**src/rtl/iso_pkg.sv**
```systemverilog
// Shared types and constants for the DP idle-pattern generator.
// Lane-state enum, idle symbol codes and the lane-count decode.
package iso_pkg;

    typedef enum logic [1:0] {
        LANE_OFF     = 2'd0,
        LANE_WAIT_BS = 2'd1,
        LANE_ACTIVE  = 2'd2
    } lane_state_t;

    localparam logic [7:0] SYM_BS    = 8'hBC;
    localparam logic [7:0] SYM_SR    = 8'h1C;
    localparam logic [7:0] VBID_IDLE = 8'h08;
    localparam logic [7:0] SYM_ZERO  = 8'h00;

    // 2'b10 is reserved and falls back to a single lane.
    function automatic logic [2:0] decode_lane_count(input logic [1:0] code);
        case (code)
            2'b01:   return 3'd2;
            2'b11:   return 3'd4;
            default: return 3'd1;
        endcase
    endfunction

endpackage

```
**src/rtl/iso_idle_lane_fsm.sv**
```systemverilog
// One lane of the idle generator: OFF / WAIT_BS / ACTIVE state plus the
// registered symbol, control flag and activate outputs for that lane.
module iso_idle_lane_fsm
    import iso_pkg::*;
(
    input  logic       clk,
    input  logic       rst_n,
    input  logic       en_ok,
    input  logic       running_q,
    input  logic       period_last,
    input  logic [7:0] next_symbol,
    input  logic       next_flag,
    output logic       run_d,
    output logic       activate,
    output logic [7:0] symbol,
    output logic       flag
);

    lane_state_t state_q, state_d;
    logic        activate_q, activate_d;
    logic [7:0]  symbol_q, symbol_d;
    logic        flag_q, flag_d;

    always_comb begin
        state_d = state_q;
        if (!en_ok) begin
            state_d = LANE_OFF;
        end else begin
            case (state_q)
                // Join a running pattern only at the next period boundary.
                LANE_OFF:     state_d = running_q ? LANE_WAIT_BS : LANE_ACTIVE;
                LANE_WAIT_BS: if (period_last) state_d = LANE_ACTIVE;
                LANE_ACTIVE:  state_d = LANE_ACTIVE;
                default:      state_d = LANE_OFF;
            endcase
        end
        run_d      = (state_d != LANE_OFF);
        activate_d = (state_d == LANE_ACTIVE);
        symbol_d   = activate_d ? next_symbol : SYM_ZERO;
        flag_d     = activate_d & next_flag;
    end

    always_ff @(posedge clk or negedge rst_n) begin
        if (!rst_n) begin
            state_q    <= LANE_OFF;
            activate_q <= 1'b0;
            symbol_q   <= 8'h00;
            flag_q     <= 1'b0;
        end else begin
            state_q    <= state_d;
            activate_q <= activate_d;
            symbol_q   <= symbol_d;
            flag_q     <= flag_d;
        end
    end

    assign activate = activate_q;
    assign symbol   = symbol_q;
    assign flag     = flag_q;

endmodule

```
**src/rtl/iso_idle_pattern_gen.sv**
```systemverilog
// Per-lane DP idle-pattern source: shared symbol-position/BS counters feed
// four lane FSMs so every active lane emits the same BS-aligned sequence.
module iso_idle_pattern_gen
    import iso_pkg::*;
#(
    parameter int IDLE_PERIOD = 8192,
    parameter int SR_INTERVAL = 512
) (
    input  logic       clk,
    input  logic       rst_n,
    input  logic [1:0] td_lane_count,
    input  logic       sched_idle_en_lane0,
    input  logic       sched_idle_en_lane1,
    input  logic       sched_idle_en_lane2,
    input  logic       sched_idle_en_lane3,
    output logic       idle_activate_en_lane0,
    output logic       idle_activate_en_lane1,
    output logic       idle_activate_en_lane2,
    output logic       idle_activate_en_lane3,
    output logic [7:0] idle_symbol_lane0,
    output logic [7:0] idle_symbol_lane1,
    output logic [7:0] idle_symbol_lane2,
    output logic [7:0] idle_symbol_lane3,
    output logic       idle_control_sym_flag_lane0,
    output logic       idle_control_sym_flag_lane1,
    output logic       idle_control_sym_flag_lane2,
    output logic       idle_control_sym_flag_lane3
);

    localparam int CNT_W = $clog2(IDLE_PERIOD);
    localparam int BS_W  = $clog2(SR_INTERVAL);
    localparam logic [CNT_W-1:0] POS_LAST = CNT_W'(IDLE_PERIOD - 1);

    logic [CNT_W-1:0] sym_cnt_q, sym_cnt_d;
    logic [BS_W-1:0]  bs_cnt_q, bs_cnt_d;
    logic             running_q, running_d;
    logic [3:0]       en_vec, lane_ok, lane_run_d, act_vec, flag_vec;
    logic [7:0]       sym_vec [4];
    logic [2:0]       lane_cnt;
    logic [7:0]       next_symbol;
    logic             next_flag;
    logic             period_last;

    assign en_vec      = {sched_idle_en_lane3, sched_idle_en_lane2,
                          sched_idle_en_lane1, sched_idle_en_lane0};
    assign lane_cnt    = decode_lane_count(td_lane_count);
    assign period_last = (sym_cnt_q == POS_LAST);
    assign running_d   = |lane_run_d;

    always_comb begin
        sym_cnt_d = sym_cnt_q;
        bs_cnt_d  = bs_cnt_q;
        if (!running_d) begin
            sym_cnt_d = '0;
            bs_cnt_d  = '0;
        end else if (!running_q) begin
            sym_cnt_d = '0;
        end else begin
            sym_cnt_d = sym_cnt_q + 1'b1;
            // bs_cnt advances after each position-0 symbol, so it is 0 on the first.
            if (sym_cnt_q == '0) bs_cnt_d = bs_cnt_q + 1'b1;
        end

        next_symbol = SYM_ZERO;
        next_flag   = 1'b0;
        if (sym_cnt_d == CNT_W'(0)) begin
            next_symbol = (bs_cnt_d == '0) ? SYM_SR : SYM_BS;
            next_flag   = 1'b1;
        end else if (sym_cnt_d == CNT_W'(1)) begin
            next_symbol = VBID_IDLE;
        end
    end

    always_ff @(posedge clk or negedge rst_n) begin
        if (!rst_n) begin
            sym_cnt_q <= '0;
            bs_cnt_q  <= '0;
            running_q <= 1'b0;
        end else begin
            sym_cnt_q <= sym_cnt_d;
            bs_cnt_q  <= bs_cnt_d;
            running_q <= running_d;
        end
    end

    generate
        for (genvar gi = 0; gi < 4; gi++) begin : g_lane
            assign lane_ok[gi] = (3'(gi) < lane_cnt);
            iso_idle_lane_fsm u_lane (
                .clk         (clk),
                .rst_n       (rst_n),
                .en_ok       (en_vec[gi] & lane_ok[gi]),
                .running_q   (running_q),
                .period_last (period_last),
                .next_symbol (next_symbol),
                .next_flag   (next_flag),
                .run_d       (lane_run_d[gi]),
                .activate    (act_vec[gi]),
                .symbol      (sym_vec[gi]),
                .flag        (flag_vec[gi])
            );
        end
    endgenerate

    assign idle_activate_en_lane0      = act_vec[0];
    assign idle_activate_en_lane1      = act_vec[1];
    assign idle_activate_en_lane2      = act_vec[2];
    assign idle_activate_en_lane3      = act_vec[3];
    assign idle_symbol_lane0           = sym_vec[0];
    assign idle_symbol_lane1           = sym_vec[1];
    assign idle_symbol_lane2           = sym_vec[2];
    assign idle_symbol_lane3           = sym_vec[3];
    assign idle_control_sym_flag_lane0 = flag_vec[0];
    assign idle_control_sym_flag_lane1 = flag_vec[1];
    assign idle_control_sym_flag_lane2 = flag_vec[2];
    assign idle_control_sym_flag_lane3 = flag_vec[3];

endmodule
```
**config.mk**
```make
export PLATFORM = asap7
export DESIGN_NAME = iso_idle_pattern_gen
export DESIGN_NICKNAME = d
export VERILOG_FILES = /design/src/rtl/iso_pkg.sv /design/src/rtl/iso_idle_lane_fsm.sv /design/src/rtl/iso_idle_pattern_gen.sv
export SDC_FILE = /design/constraint.sdc
export NUM_CORES = 1
export LEC_CHECK = 0
export BUFFER_PORTS_ARGS = -buffer_cell BUFx2_ASAP7_75t_R
export CELL_PAD_IN_SITES_DETAIL_PLACEMENT = 2
export CELL_PAD_IN_SITES_GLOBAL_PLACEMENT = 2
export CORE_MARGIN = 2
export CORE_UTILIZATION = 41
export CORNER = BC
export DETAILED_ROUTE_END_ITERATION = 7
export PLACE_DENSITY_LB_ADDON = 0.1
export SETUP_SLACK_MARGIN = 5.0
export SYNTH_ARGS = -nofsm -noshare
export SYNTH_HDL_FRONTEND = slang
export SYNTH_SLANG_ARGS = --single-unit
```
**constraint.sdc**
```tcl
# times in ps, capacitances in fF
create_clock -name clk -period 410 [get_ports clk]
set_input_delay 82 -clock clk [delete_from_list [all_inputs] [get_ports clk]]
set_output_delay 82 -clock clk [all_outputs]
set_load 1 [all_outputs]
```
---- Yosys cells after proc, flatten, opt, wreduce, memory -nomap -nowiden ----
Cells that the tools add are included.
word-level totals
  register bits after elaboration ......... 71
  input bits .............................. 8
  output and inout bits ................... 40
  word-level logic and storage cells ...... 88
cells by class
  add/sub/neg operators ................... 2
  order comparisons ....................... 4
  equality and inequality tests ........... 16
  multiplexer cells ....................... 27
  bitwise operators ....................... 8
  reductions and logical operators ........ 12
operator list
  operator               count
  $mux 8                 6
  $mux 9                 3
  $logic_not 13->1       2
  $mux 13                2
  $pmux 2 s3             4
  $eq 2x2->1 const B     9
  $mux 2                 9
  $add 13x1->13 const B  1
  $eq 13x1->1 const B    1
  $eq 13x13->1 const B   1
  $eq 2x1->1 const B     5
  $add 9x1->9 const B    1
  $logic_not 9->1        1
  $and 1x1->1            8
  $logic_not 2->1        4
  $reduce_bool 2->1      4
  $lt 1x3->1 const A     2
  $lt 2x3->1 const A     2
  $pmux 3 s2             1
  $mux 4                 1
  $reduce_or 4->1        1
  $mux 1                 1

---- Logic depth before layout (Yosys ltp) ----
Gate-level depths: netlist (run 1).
  word-level depth ........................ 12
  gate-level depth with buffers ........... 11
  depth with buffers taken out ............ 7

---- Modules after synthesis ----
From an unflattened synthesis (run 1), not the netlist that was laid out.
unflattened totals
  cells, all modules ...................... 307
  area, all modules ....................... 47.983 um2
by module, submodules not included
  module                                    instances  cells each  area an instance (um2)
  iso_idle_lane_fsm (g_lane[1].u_lane ...)  3          40          6.896
  iso_idle_pattern_gen                      1          146         20.397
  iso_idle_lane_fsm (g_lane[0].u_lane)      1          41          6.896

---- Worst setup path after synthesis (run 1) ----
OpenSTA, ideal clock, no wires.
  path type ............................... register to register
  start ................................... register sym_cnt_q[0]
  end ..................................... register sym_cnt_q[12]
  setup time .............................. 14.9 ps
  arrival ................................. 246.5 ps
  data required time ...................... 395.1 ps
  slack ................................... 148.6 ps
  stages on the path, launching flop included .. 11
  period minus slack after synthesis ...... 261.4 ps
  path through ............................ DFFASRHQNx1 BUFx6f OR4x1 BUFx6f OR3x2 OR3x1 AO21x2 AND5x2 INVx6 BUFx12f AND4x2
on the way
  longest elaborated chain between the ends .. 7
RTL lines
  element                 RTL line                    source
  start, declared         iso_idle_pattern_gen.sv:34  logic [CNT_W-1:0] sym_cnt_q, sym_cnt_d;
  start signal, assigned  iso_idle_pattern_gen.sv:80  sym_cnt_q <= sym_cnt_d;
  $eq 13x13->1            iso_idle_pattern_gen.sv:47  assign period_last = (sym_cnt_q == POS_LAST);
  $mux 2                  iso_idle_lane_fsm.sv:32     LANE_WAIT_BS: if (period_last) state_d = LANE_ACTIVE;
  $pmux 2 s3              iso_idle_lane_fsm.sv:29     case (state_q)
  $mux 2                  iso_idle_lane_fsm.sv:26     if (!en_ok) begin
  $reduce_bool 2->1       iso_idle_lane_fsm.sv:37     run_d = (state_d != LANE_OFF);
  $reduce_or 4->1         iso_idle_pattern_gen.sv:48  assign running_d = |lane_run_d;
  $mux 13 *               iso_idle_pattern_gen.sv:53  if (!running_d) begin
  via sym_cnt_d[12]       iso_idle_pattern_gen.sv:34
The timed path passes the listed nets; every way through them passes the cells marked *.

---- Worst setup path in the final report (run 1) ----
  start ................................... register sym_cnt_q[0]
  end ..................................... register sym_cnt_q[7]
The elaborated chain is that of the path after synthesis.

==> results.json, run 1 <==
{
  "clockBufferDepth": 2,
  "synth_area_leaders": "DFFASRHQNx1, BUFx2, AND3x1, INVx1, AND4x1",
  "worstMarginPinSlew_ps": 142,
  "drt-total-wl_um": 731,
  "avgSynthCellArea_um2": 0.149,
  "power_switching_mw": 0.190,
  "multiInputGateArea_um2": 15.0,
  "period_share_pct": 71.0,
  "dieWidth_um": 13.4,
  "m3_wirelength_um": 350,
  "period_minus_slack_ps": 291,
  "synth_top_cell_area_share_pct": 45.3,
  "seq_area_um2": 16.3,
  "hp-start": "sched_idle_en_lane1",
  "m3_usage_pct": 9.92,
  "r2r_start": "sym_cnt_q[0]",
  "pwr-share-clk_pct": 20.1,
  "ys_seq_elements": 43,
  "hold_depth": 2,
  "hold_viol": 0,
  "use_m2_pct": 11.5,
  "drt_pre_antenna_iters": 2,
  "drv_slew": 0,
  "intPower_mw": 0.261,
  "crit_start": "sym_cnt_q[0]",
  "critPathMaxFanout": 27,
  "tns_ps": 0,
  "power.density_nw_per_um2": 11100,
  "synth_warnings": 1,
  "start_util_pct": 42.2,
  "port_buffers": 35,
  "synth_area_um2": 36.0,
  "fillers": 575,
  "hp-class": "in2reg",
  "power_frac_seq_pct": 35.8,
  "synth-seq-area-share_pct": 45.3,
  "grt_max_degree": 44,
  "drive_above_1_share_pct": 32.9,
  "gp_congestion": 0.529,
  "grt_pass1_wl_mm": 1.19,
  "clkLatencyLatePin_ps": 41,
  "switching_share_pct": 42.1,
  "cts_tree": "built",
  "rsz0062_at_grt": "no",
  "clock_sinks": 43,
  "yosysTopAreaCell": "DFFASRHQNx1",
  "die-height_um": 13.4,
  "areaGrowthSynthToFinish_pct": 12.8,
  "std_cell_rows": 34,
  "grt_most_used_layer": "M2",
  "fmax_mhz": 3440,
  "ios": 48,
  "finalWorstSetupSlack_ps": 119,
  "criticalPathCategory": "reg2reg",
  "cp.required_ps": 438,
  "cts_setup_buffers": 0,
  "slew_headroom_pct": 55.5,
  "wire_per_inst_um": 1.97,
  "root_buffer": "BUFx2",
  "wl_m2_um": 311,
  "antenna_cells": 0,
  "status": "finished clean",
  "gr-total-overflow": 0,
  "ir_drop_mv": 2.47,
  "dp_hpwl_um": 567,
  "setup_violations": 0,
  "place_ws_ps": 125,
  "power.leakage_nw": 19.2,
  "grtUsageTotal_pct": 5.03,
  "skew_ps": 4.19,
  "htreeDepth": 2,
  "via_per_inst": 6.12,
  "initialDrtViolationCount": 61,
  "cts_made_buffers": 5,
  "cts_resized": 0,
  "drv_cap": 0,
  "arrival_ps": 319,
  "grtUsagem4_pct": 1.43,
  "postCtsHoldBufs": 0,
  "vias": 2275,
  "core_area_um2": 85.3,
  "final_antenna_net_count": 0,
  "end_kind": "flip-flop",
  "clk_pin_slew_ps": 29,
  "post-route-drc-count": 0,
  "first_global_vias": 2300,
  "m4WireLength_um": 39,
  "nets": 311,
  "startpoint_type": "flip-flop",
  "ys_types": 40,
  "p_comb_share_pct": 44.1,
  "die_area_um2": 179,
  "synthCells": 241,
  "worst_r2r_path_depth": 7
}
placed cells by master (no fill, tap or decap), drive strengths merged, types with 2 or more instances in the layout:
cell type,n
TIEHI,43
OR2,4
OAI21,7
XNOR2,4
AO21,7
OA21,10
TIELO,12
OR4,6
BUF,43
AND4,16
AND2,8
OA31,2
NOR2,2
AND3,19
XOR2,6
NAND2,11
DFFASRHQN,43
OR5,4
OR3,6
AOI21,2
OA211,5
AND5,6
NOR3,2
INV,33
path summary, 6_finish.rpt:
kind | endpoint | slack (ps)
setup reg to reg | sym_cnt_q[7] | 119
hold reg to reg | g_lane[1].u_lane.state_q[0] | 53
min in group asynchronous | g_lane[1].u_lane.flag | 65
max in group asynchronous | bs_cnt_q[1] | 317
hold / removal | g_lane[1].u_lane.state_q[0] | 51
setup / recovery | sym_cnt_q[7] | 119
critical path, stage by stage (launching register included):
cell and delay (ps):
DFFASRHQNx1 66, OR4x1 52, OR3x2 38, OR3x1 22, AO21x2 19, AND5x2 28, INVx6 19, AND4x2 29
per-stage QoR:
step | utilization (%) | power [mW] | instances | hold slack, ps | instance area (um2)
finish | 47.6 | 0.452 | 372 | 50.8 | 40.6
global route | 47.6 | 0.472 | 372 | 46.7 | 40.6
CTS | 47.6 | 0.456 | 372 | 48.6 | 40.6
detailed placement | 46.7 | 0.366 | 364 | 50.3 | 39.8
global placement | 46.7 | 0.364 | 364 | 51.2 | 39.8
floorplan | - | 0.362 | 294 | 46.9 | 38.3
state kept, by name, summed over array words and instances, names as in the netlist:
register                count
g_lane.u_lane.flag          3
bs_cnt_q                    9
sym_cnt_q                  13
g_lane.u_lane.symbol        9
running_q                   1
g_lane.u_lane.state_q       4
g_lane.u_lane.activate      4
layout make-up:
type	count	area share, %
Clock buffer	7	1.65
Multi-Input combinational cell	130	37.0
Inverter	32	3.63
Sequential cell	43	40.2
Timing Repair Buffer	36	6.50
Clock inverter	1	0.216
Tie cell	55	5.93
Tap cell	68	4.89
cell usage after synthesis:
| cell | number |
|---|---|
| AND4x1 | 11 |
| OAI21x1 | 7 |
| AO32x1 | 1 |
| AND5x2 | 1 |
| AOI21x1 | 2 |
| AO21x1 | 6 |
| AND4x2 | 5 |
| AOI22x1 | 1 |
| INVx6 | 1 |
| OA31x2 | 2 |
| INVx1 | 31 |
| XOR2x2 | 6 |
| OR5x1 | 4 |
| AO21x2 | 1 |
| TIELOx1 | 1 |
| XNOR2x2 | 4 |
| TIEHIx1 | 1 |
| NAND3x1 | 1 |
| OR3x1 | 3 |
| NOR3x2 | 1 |
| AND2x2 | 2 |
| AND5x1 | 5 |
| OR2x4 | 1 |
| OR4x2 | 2 |
| DFFASRHQNx1 | 43 |
| NAND2x1 | 11 |
| BUFx12f | 2 |
| NOR3x1 | 1 |
| BUFx3 | 1 |
| OA211x2 | 5 |
| OR3x2 | 3 |
| OR2x2 | 3 |
| BUFx2 | 28 |
| OR4x1 | 4 |
| NOR2x1 | 2 |
| OA21x2 | 10 |
| AND3x4 | 3 |
| AND3x1 | 16 |
| BUFx6f | 3 |
| AND2x4 | 6 |
layer usage:
layer | vias up | part of all wire [%]
M6 | 0 | 0
M4 | 27 | 5.3
M3 | 91 | 48
M2 | 1288 | 43
M5 | 0 | 4.0
M1 | 869 | -
M7 | - | 0
power by group through the flow:
stage / Combinational [mW] / Clock, mW / Sequential [mW]
after floorplan: 0.211 / 0 / 0.151
after global placement: 0.200 / 0 / 0.165
after detailed placement: 0.201 / 0 / 0.165
after CTS: 0.202 / 0.0925 / 0.162
after global routing: 0.211 / 0.0971 / 0.164
final: 0.199 / 0.0907 / 0.162
cells by family (layout without fill, tap and decap cells):
family	count (synthesis)	count (layout)	share of synthesized area [%]
AO/OA/AOI/OAI	35	35	11.1
XOR/XNOR	10	10	4.46
buffers and inverters	66	76	12.7
flip-flops	43	43	45.3
other	2	55	0.243
AND/OR/NAND/NOR	85	85	26.3
Note: power is estimated with default switching activity, not from simulation.
==> run 2: changes to the inputs <==
ABC_AREA = 1   (was not set)
CORE_UTILIZATION = 37   (was 41)
clock period = 280 ps   (was 410 ps; I/O delays follow)
==> results.json, run 2 <==
{
  "mostFrequentLayoutCell": "INVx1",
  "synth.most_common_cell": "INVx1",
  "fillers": 773,
  "drt_pre_antenna_iters": 2,
  "startpoint_type": "flip-flop",
  "finalWorstSetupSlack_ps": 3.14,
  "hold_viol": 0,
  "synth-seq-area-share_pct": 38.9,
  "areaGrowthSynthToFinish_pct": 24.5,
  "fmax_mhz": 3610,
  "synth_warnings": 1,
  "worstMarginPinSlew_ps": 145,
  "core_area_um2": 109,
  "end_kind": "flip-flop",
  "power.density_nw_per_um2": 17500,
  "skew_ps": 5.82,
  "std_cell_rows": 38,
  "seq_area_um2": 16.3,
  "vias": 2850,
  "r2r-end": "g_lane[2].u_lane.symbol[5]",
  "grtUsageTotal_pct": 5.37,
  "clock_sinks": 43,
  "rsz0062_at_grt": "yes",
  "port_buffers": 35,
  "m3_wirelength_um": 458,
  "period_minus_slack_ps": 277,
  "initialDrtViolationCount": 43,
  "cp.required_ps": 309,
  "status": "finished clean",
  "largest_register_ffs": 13,
  "regMostFlops": "sym_cnt_q",
  "synthCells": 330,
  "via_per_inst": 5.46,
  "setup_violations": 0,
  "ir_drop_mv": 5.55,
  "dp_hpwl_um": 759,
  "ys_types": 27,
  "r2r_start": "sym_cnt_q[1]",
  "arrival_ps": 306,
  "post-route-drc-count": 0,
  "hold_depth": 3,
  "synthArstFlopShare_pct": 100,
  "hp-class": "in2reg",
  "cts_tree": "built",
  "ys_seq_elements": 43,
  "grt_max_degree": 44,
  "period_share_pct": 98.9,
  "die_area_um2": 214,
  "first_global_vias": 2978,
  "gr-total-overflow": 0,
  "final_cell_mix": "INVx1, DFFASRHQNx1, TIEHIx1, BUFx3, BUFx2",
  "critPathMaxFanout": 5,
  "htreeDepth": 2,
  "avgSynthCellArea_um2": 0.127,
  "clkLatencyLatePin_ps": 44,
  "synth_area_leaders": "DFFASRHQNx1, INVx1, NAND2x1, NOR2x1, BUFx2",
  "wl_m2_um": 389,
  "m4WireLength_um": 44,
  "yosysTopAreaCell": "DFFASRHQNx1",
  "nets": 453,
  "hp-start": "sched_idle_en_lane0",
  "worst_r2r_path_depth": 15,
  "cts_made_buffers": 5,
  "fin_util_pct": 48.0,
  "wire_per_inst_um": 1.75,
  "drv_slew": 0,
  "drt-total-wl_um": 915,
  "criticalPathCategory": "reg2reg",
  "place_ws_ps": -6.30,
  "synthFlopType": "DFFASRHQNx1",
  "start_util_pct": 38.6,
  "synth_area_um2": 41.9,
  "hold_path_end": "g_lane[0].u_lane.activate",
  "root_buffer": "BUFx2",
  "final_antenna_net_count": 0,
  "grt_pass1_wl_mm": 1.50,
  "power.leakage_nw": 29.0,
  "final_cells": 522,
  "ios": 48,
  "r2r_setup_slack_ps": 3,
  "dp_cells": 500,
  "multiInputGateArea_um2": 20.1,
  "drv_cap": 0,
  "synth_top_cell_area_share_pct": 38.9,
  "clk_pin_slew_ps": 33,
  "synth_top_cells_by_count": "INVx1, DFFASRHQNx1, NAND2x1, NOR2x1, BUFx2",
  "die-height_um": 14.6,
  "drive_above_1_share_pct": 32.3,
  "slew_headroom_pct": 54.8,
  "dieWidth_um": 14.6,
  "gp_congestion": 0.541,
  "clockBufferDepth": 2,
  "antenna_cells": 0
}
[run 2: layout make-up]
cell class | count | share of cell area, %
Clock buffer | 5 | 0.699
Clock inverter | 3 | 0.531
Inverter | 77 | 6.68
Multi-Input combinational cell | 181 | 38.5
Sequential cell | 43 | 31.3
Tap cell | 76 | 4.25
Tie cell | 55 | 4.61
Timing Repair Buffer | 82 | 13.4
[run 2: worst max path at each step]
stage / start / cells past startpoint / to / slack [ps]
3_5_place_dp: sym_cnt_q[1] / 15 / g_lane[3].u_lane.symbol[5] / -6
5_1_grt: sym_cnt_q[5] / 15 / g_lane[1].u_lane.symbol[5] / -10
4_1_cts: sym_cnt_q[5] / 15 / g_lane[2].u_lane.symbol[5] / 1
2_1_floorplan: sym_cnt_q[0] / 15 / g_lane[0].u_lane.symbol[5] / 0.7
6_report: sym_cnt_q[1] / 15 / g_lane[2].u_lane.symbol[5] / 3
3_3_place_gp: sym_cnt_q[1] / 15 / g_lane[3].u_lane.symbol[5] / -4
[run 2: logic make-up (layout without fill, tap and decap cells)]
logic type / count (synthesis) / in the layout / share of synthesized area (%)
AO/OA/AOI/OAI: 39 / 39 / 10.7
XOR/XNOR: 5 / 5 / 1.91
buffers and inverters: 104 / 167 / 13.4
AND/OR/NAND/NOR: 137 / 137 / 34.9
flip-flops: 43 / 43 / 38.9
other: 2 / 55 / 0.209
[run 2: report_power, final]
| part | switching [mW] | total (mW) | internal (mW) |
|---|---|---|---|
| registers | 0.0290 | 0.231 | 0.202 |
| clock network | 0.0879 | 0.121 | 0.0328 |
| logic | 0.336 | 0.563 | 0.227 |
| total | 0.452 | 0.915 | 0.462 |
[run 2: per-stage QoR]
step	TNS (ps)	instance area (um2)	power [mW]	hold slack (ps)
final	0	52.2	0.915	32.8
after global routing	-62.8	52.2	0.960	31.9
after CTS	0	51.6	0.913	22.6
after detailed placement	-25.1	50.0	0.761	55.0
after global placement	-12.5	50.0	0.756	53.6
after floorplan	0	44.2	0.651	39.1
[run 2: timing repair]
item / 4_1_cts / 5_1_grt
resized for setup: 9 / 1
hold buffers: 0 / 0
pin swaps: 22 / 13
setup buffers: 8 / 6
setup endpoints to repair: 12 / 12
[run 2: critical path: stages, from the launching register on]
cell	delay, ps
DFFASRHQNx1	53
NOR2x2	13
NAND2x2	14
NOR2x2	17
BUFx6f	20
AOI21x1	10
OAI21x1	13
INVx2	12
NOR2x2	9
NAND2x2	11
NOR2x2	19
AOI21x1	16
OAI21x1	16
NAND2x2	12
NOR2x2	13
NOR2x1	9
[run 2: per-layer routing]
layer / global-route usage, % / vias up / share of wire (%)
M7: 0 / - / 0
M6: 0 / 0 / 0
M5: 1.19 / 0 / 2.3
M4: 1.51 / 29 / 4.8
M3: 11.4 / 83 / 50
M2: 11.9 / 1591 / 43
M1: - / 1147 / -
==> run 3: changes to the inputs <==
SETUP_SLACK_MARGIN = not set   (was 5.0)
==> results.json, run 3 (same netlist as run 2, synthesis figures left out) <==
{
  "status": "finished, violations left",
  "failed_checks": "setup timing",
  "nets": 445,
  "fmax_mhz": 3570,
  "dieWidth_um": 14.6,
  "period_minus_slack_ps": 280,
  "std_cell_rows": 38,
  "port_buffers": 35,
  "root_buffer": "BUFx2",
  "cts_tree": "built",
  "wire_per_inst_um": 1.73,
  "placed_cell_area_um2": 49.9,
  "cp.required_ps": 307,
  "slew_headroom_pct": 55.6,
  "clockBufferDepth": 2,
  "setup_violations": 2,
  "grtUsageTotal_pct": 5.17,
  "m4WireLength_um": 55,
  "largest_register_ffs": 13,
  "ios": 48,
  "post-route-drc-count": 0,
  "hold_viol": 0,
  "end_kind": "flip-flop",
  "skew_ps": 4.41,
  "worstMarginPinSlew_ps": 142,
  "wl_m2_um": 387,
  "arrival_ps": 307,
  "crit_start": "sym_cnt_q[5]",
  "drt-total-wl_um": 888,
  "mostFrequentLayoutCell": "INVx1",
  "die_area_um2": 214,
  "hp-start": "sched_idle_en_lane0",
  "ir_drop_mv": 4.76,
  "critPathMaxFanout": 8,
  "antenna_cells": 0,
  "m3_wirelength_um": 427,
  "dp_hpwl_um": 764,
  "drt_pre_antenna_iters": 2,
  "clock_sinks": 43,
  "final_antenna_net_count": 0,
  "dp_cells": 499,
  "hold_ws_ps": 27.9,
  "finalWorstSetupSlack_ps": -0.466,
  "areaGrowthSynthToFinish_pct": 22.7,
  "power.leakage_nw": 28.0,
  "first_global_vias": 2888,
  "gp_congestion": 0.547,
  "htreeDepth": 2,
  "drv_cap": 0,
  "final_cells": 514,
  "grt_max_degree": 44,
  "drv_slew": 0,
  "clkLatencyLatePin_ps": 41,
  "initialDrtViolationCount": 47,
  "core_area_um2": 109,
  "die-height_um": 14.6,
  "start_util_pct": 38.6,
  "postCtsHoldBufs": 0,
  "power.density_nw_per_um2": 17600,
  "via_per_inst": 5.46,
  "startpoint_type": "flip-flop",
  "regMostFlops": "sym_cnt_q",
  "period_share_pct": 100,
  "vias": 2807,
  "grt_pass1_wl_mm": 1.44,
  "rsz0062_at_grt": "yes",
  "finalInstanceArea_um2": 51.4,
  "gr-total-overflow": 0,
  "r2r_start": "sym_cnt_q[5]",
  "hp-class": "in2reg",
  "final_cell_mix": "INVx1, DFFASRHQNx1, TIEHIx1, BUFx2, BUFx3",
  "criticalPathCategory": "reg2reg",
  "clk_pin_slew_ps": 27,
  "drive_above_1_share_pct": 31.1,
  "cts_made_buffers": 5
}
[run 3: changes by cell type in the layout (fill, tap and decap cells not counted), sizes merged]
cell / before / now
BUF: 87 / 82
INV: 80 / 77
[run 3: power breakdown]
| group | total (mW) | internal [mW] | leakage, nW | switching [mW] |
|---|---|---|---|---|
| clock network | 0.130 | 0.0574 | 0.533 | 0.0725 |
| logic | 0.544 | 0.209 | 23.1 | 0.335 |
| registers | 0.231 | 0.202 | 4.41 | 0.0288 |
| total | 0.905 | 0.469 | 28.0 | 0.436 |
[run 3: path summary, 6_finish.rpt]
check,end,slack (ps),cells after the start
max,g_lane[1].u_lane.symbol[5],-0.5,14
min,g_lane[0].u_lane.state_q[0],28,3
min in group asynchronous,bs_cnt_q[8],38,1
max reg2reg,g_lane[1].u_lane.symbol[5],-0.5,14
min reg2reg,bs_cnt_q[8],54,3
max in group asynchronous,g_lane[3].u_lane.activate,212,1
[run 3: stage by stage]
stage                     power (mW)  setup slack (ps)  utilization (%)  setup TNS (ps)
after detailed placement       0.771             -1.66             45.9           -8.65
final                          0.905            -0.466             47.4          -0.593
after global routing           0.949             -12.9             47.4           -98.1
after floorplan                0.652             0.186                -               0
after CTS                      0.910            -0.384             46.9          -0.384
after global placement         0.765              4.05             45.9               0
[run 3: cell type report]
class | count | area [um2]
fillers | 767 | 57.2
multi-input cells | 181 | 20.0
flip-flops and latches | 43 | 16.3
repair buffers | 74 | 6.23
inverters | 77 | 3.50
tie cells | 55 | 2.41
well taps | 76 | 2.22
clock buffers | 8 | 0.744
[run 3: critical path, stage by stage, from the launching register on]
cell	delay [ps]
DFFASRHQNx1	48
NOR2x1	14
NAND2x1	19
NOR2x2	13
BUFx6f	17
AOI21x1	11
OAI21x1	10
NAND2x1	15
NOR2x1	17
NAND2x2	22
BUFx6f	19
OAI21x1	10
NAND3x1	17
NOR2x2	16
NOR2x1	10
[run 3: what timing repair did]
action	4_1_cts	5_1_grt
resized for setup	4	3
hold endpoints to repair	0	0
setup buffers	2	5
pin swaps	14	5
setup endpoints to repair	12	12
[run 3: layer usage]
| layer | track usage (%) | vias to the layer above | part of all wire (%) |
|---|---|---|---|
| M7 | 0 | - | 0 |
| M6 | 0 | 0 | 0 |
| M5 | 1.26 | 0 | 2.0 |
| M4 | 1.73 | 21 | 6.2 |
| M3 | 10.4 | 80 | 48 |
| M2 | 11.7 | 1576 | 44 |
| M1 | - | 1130 | - |
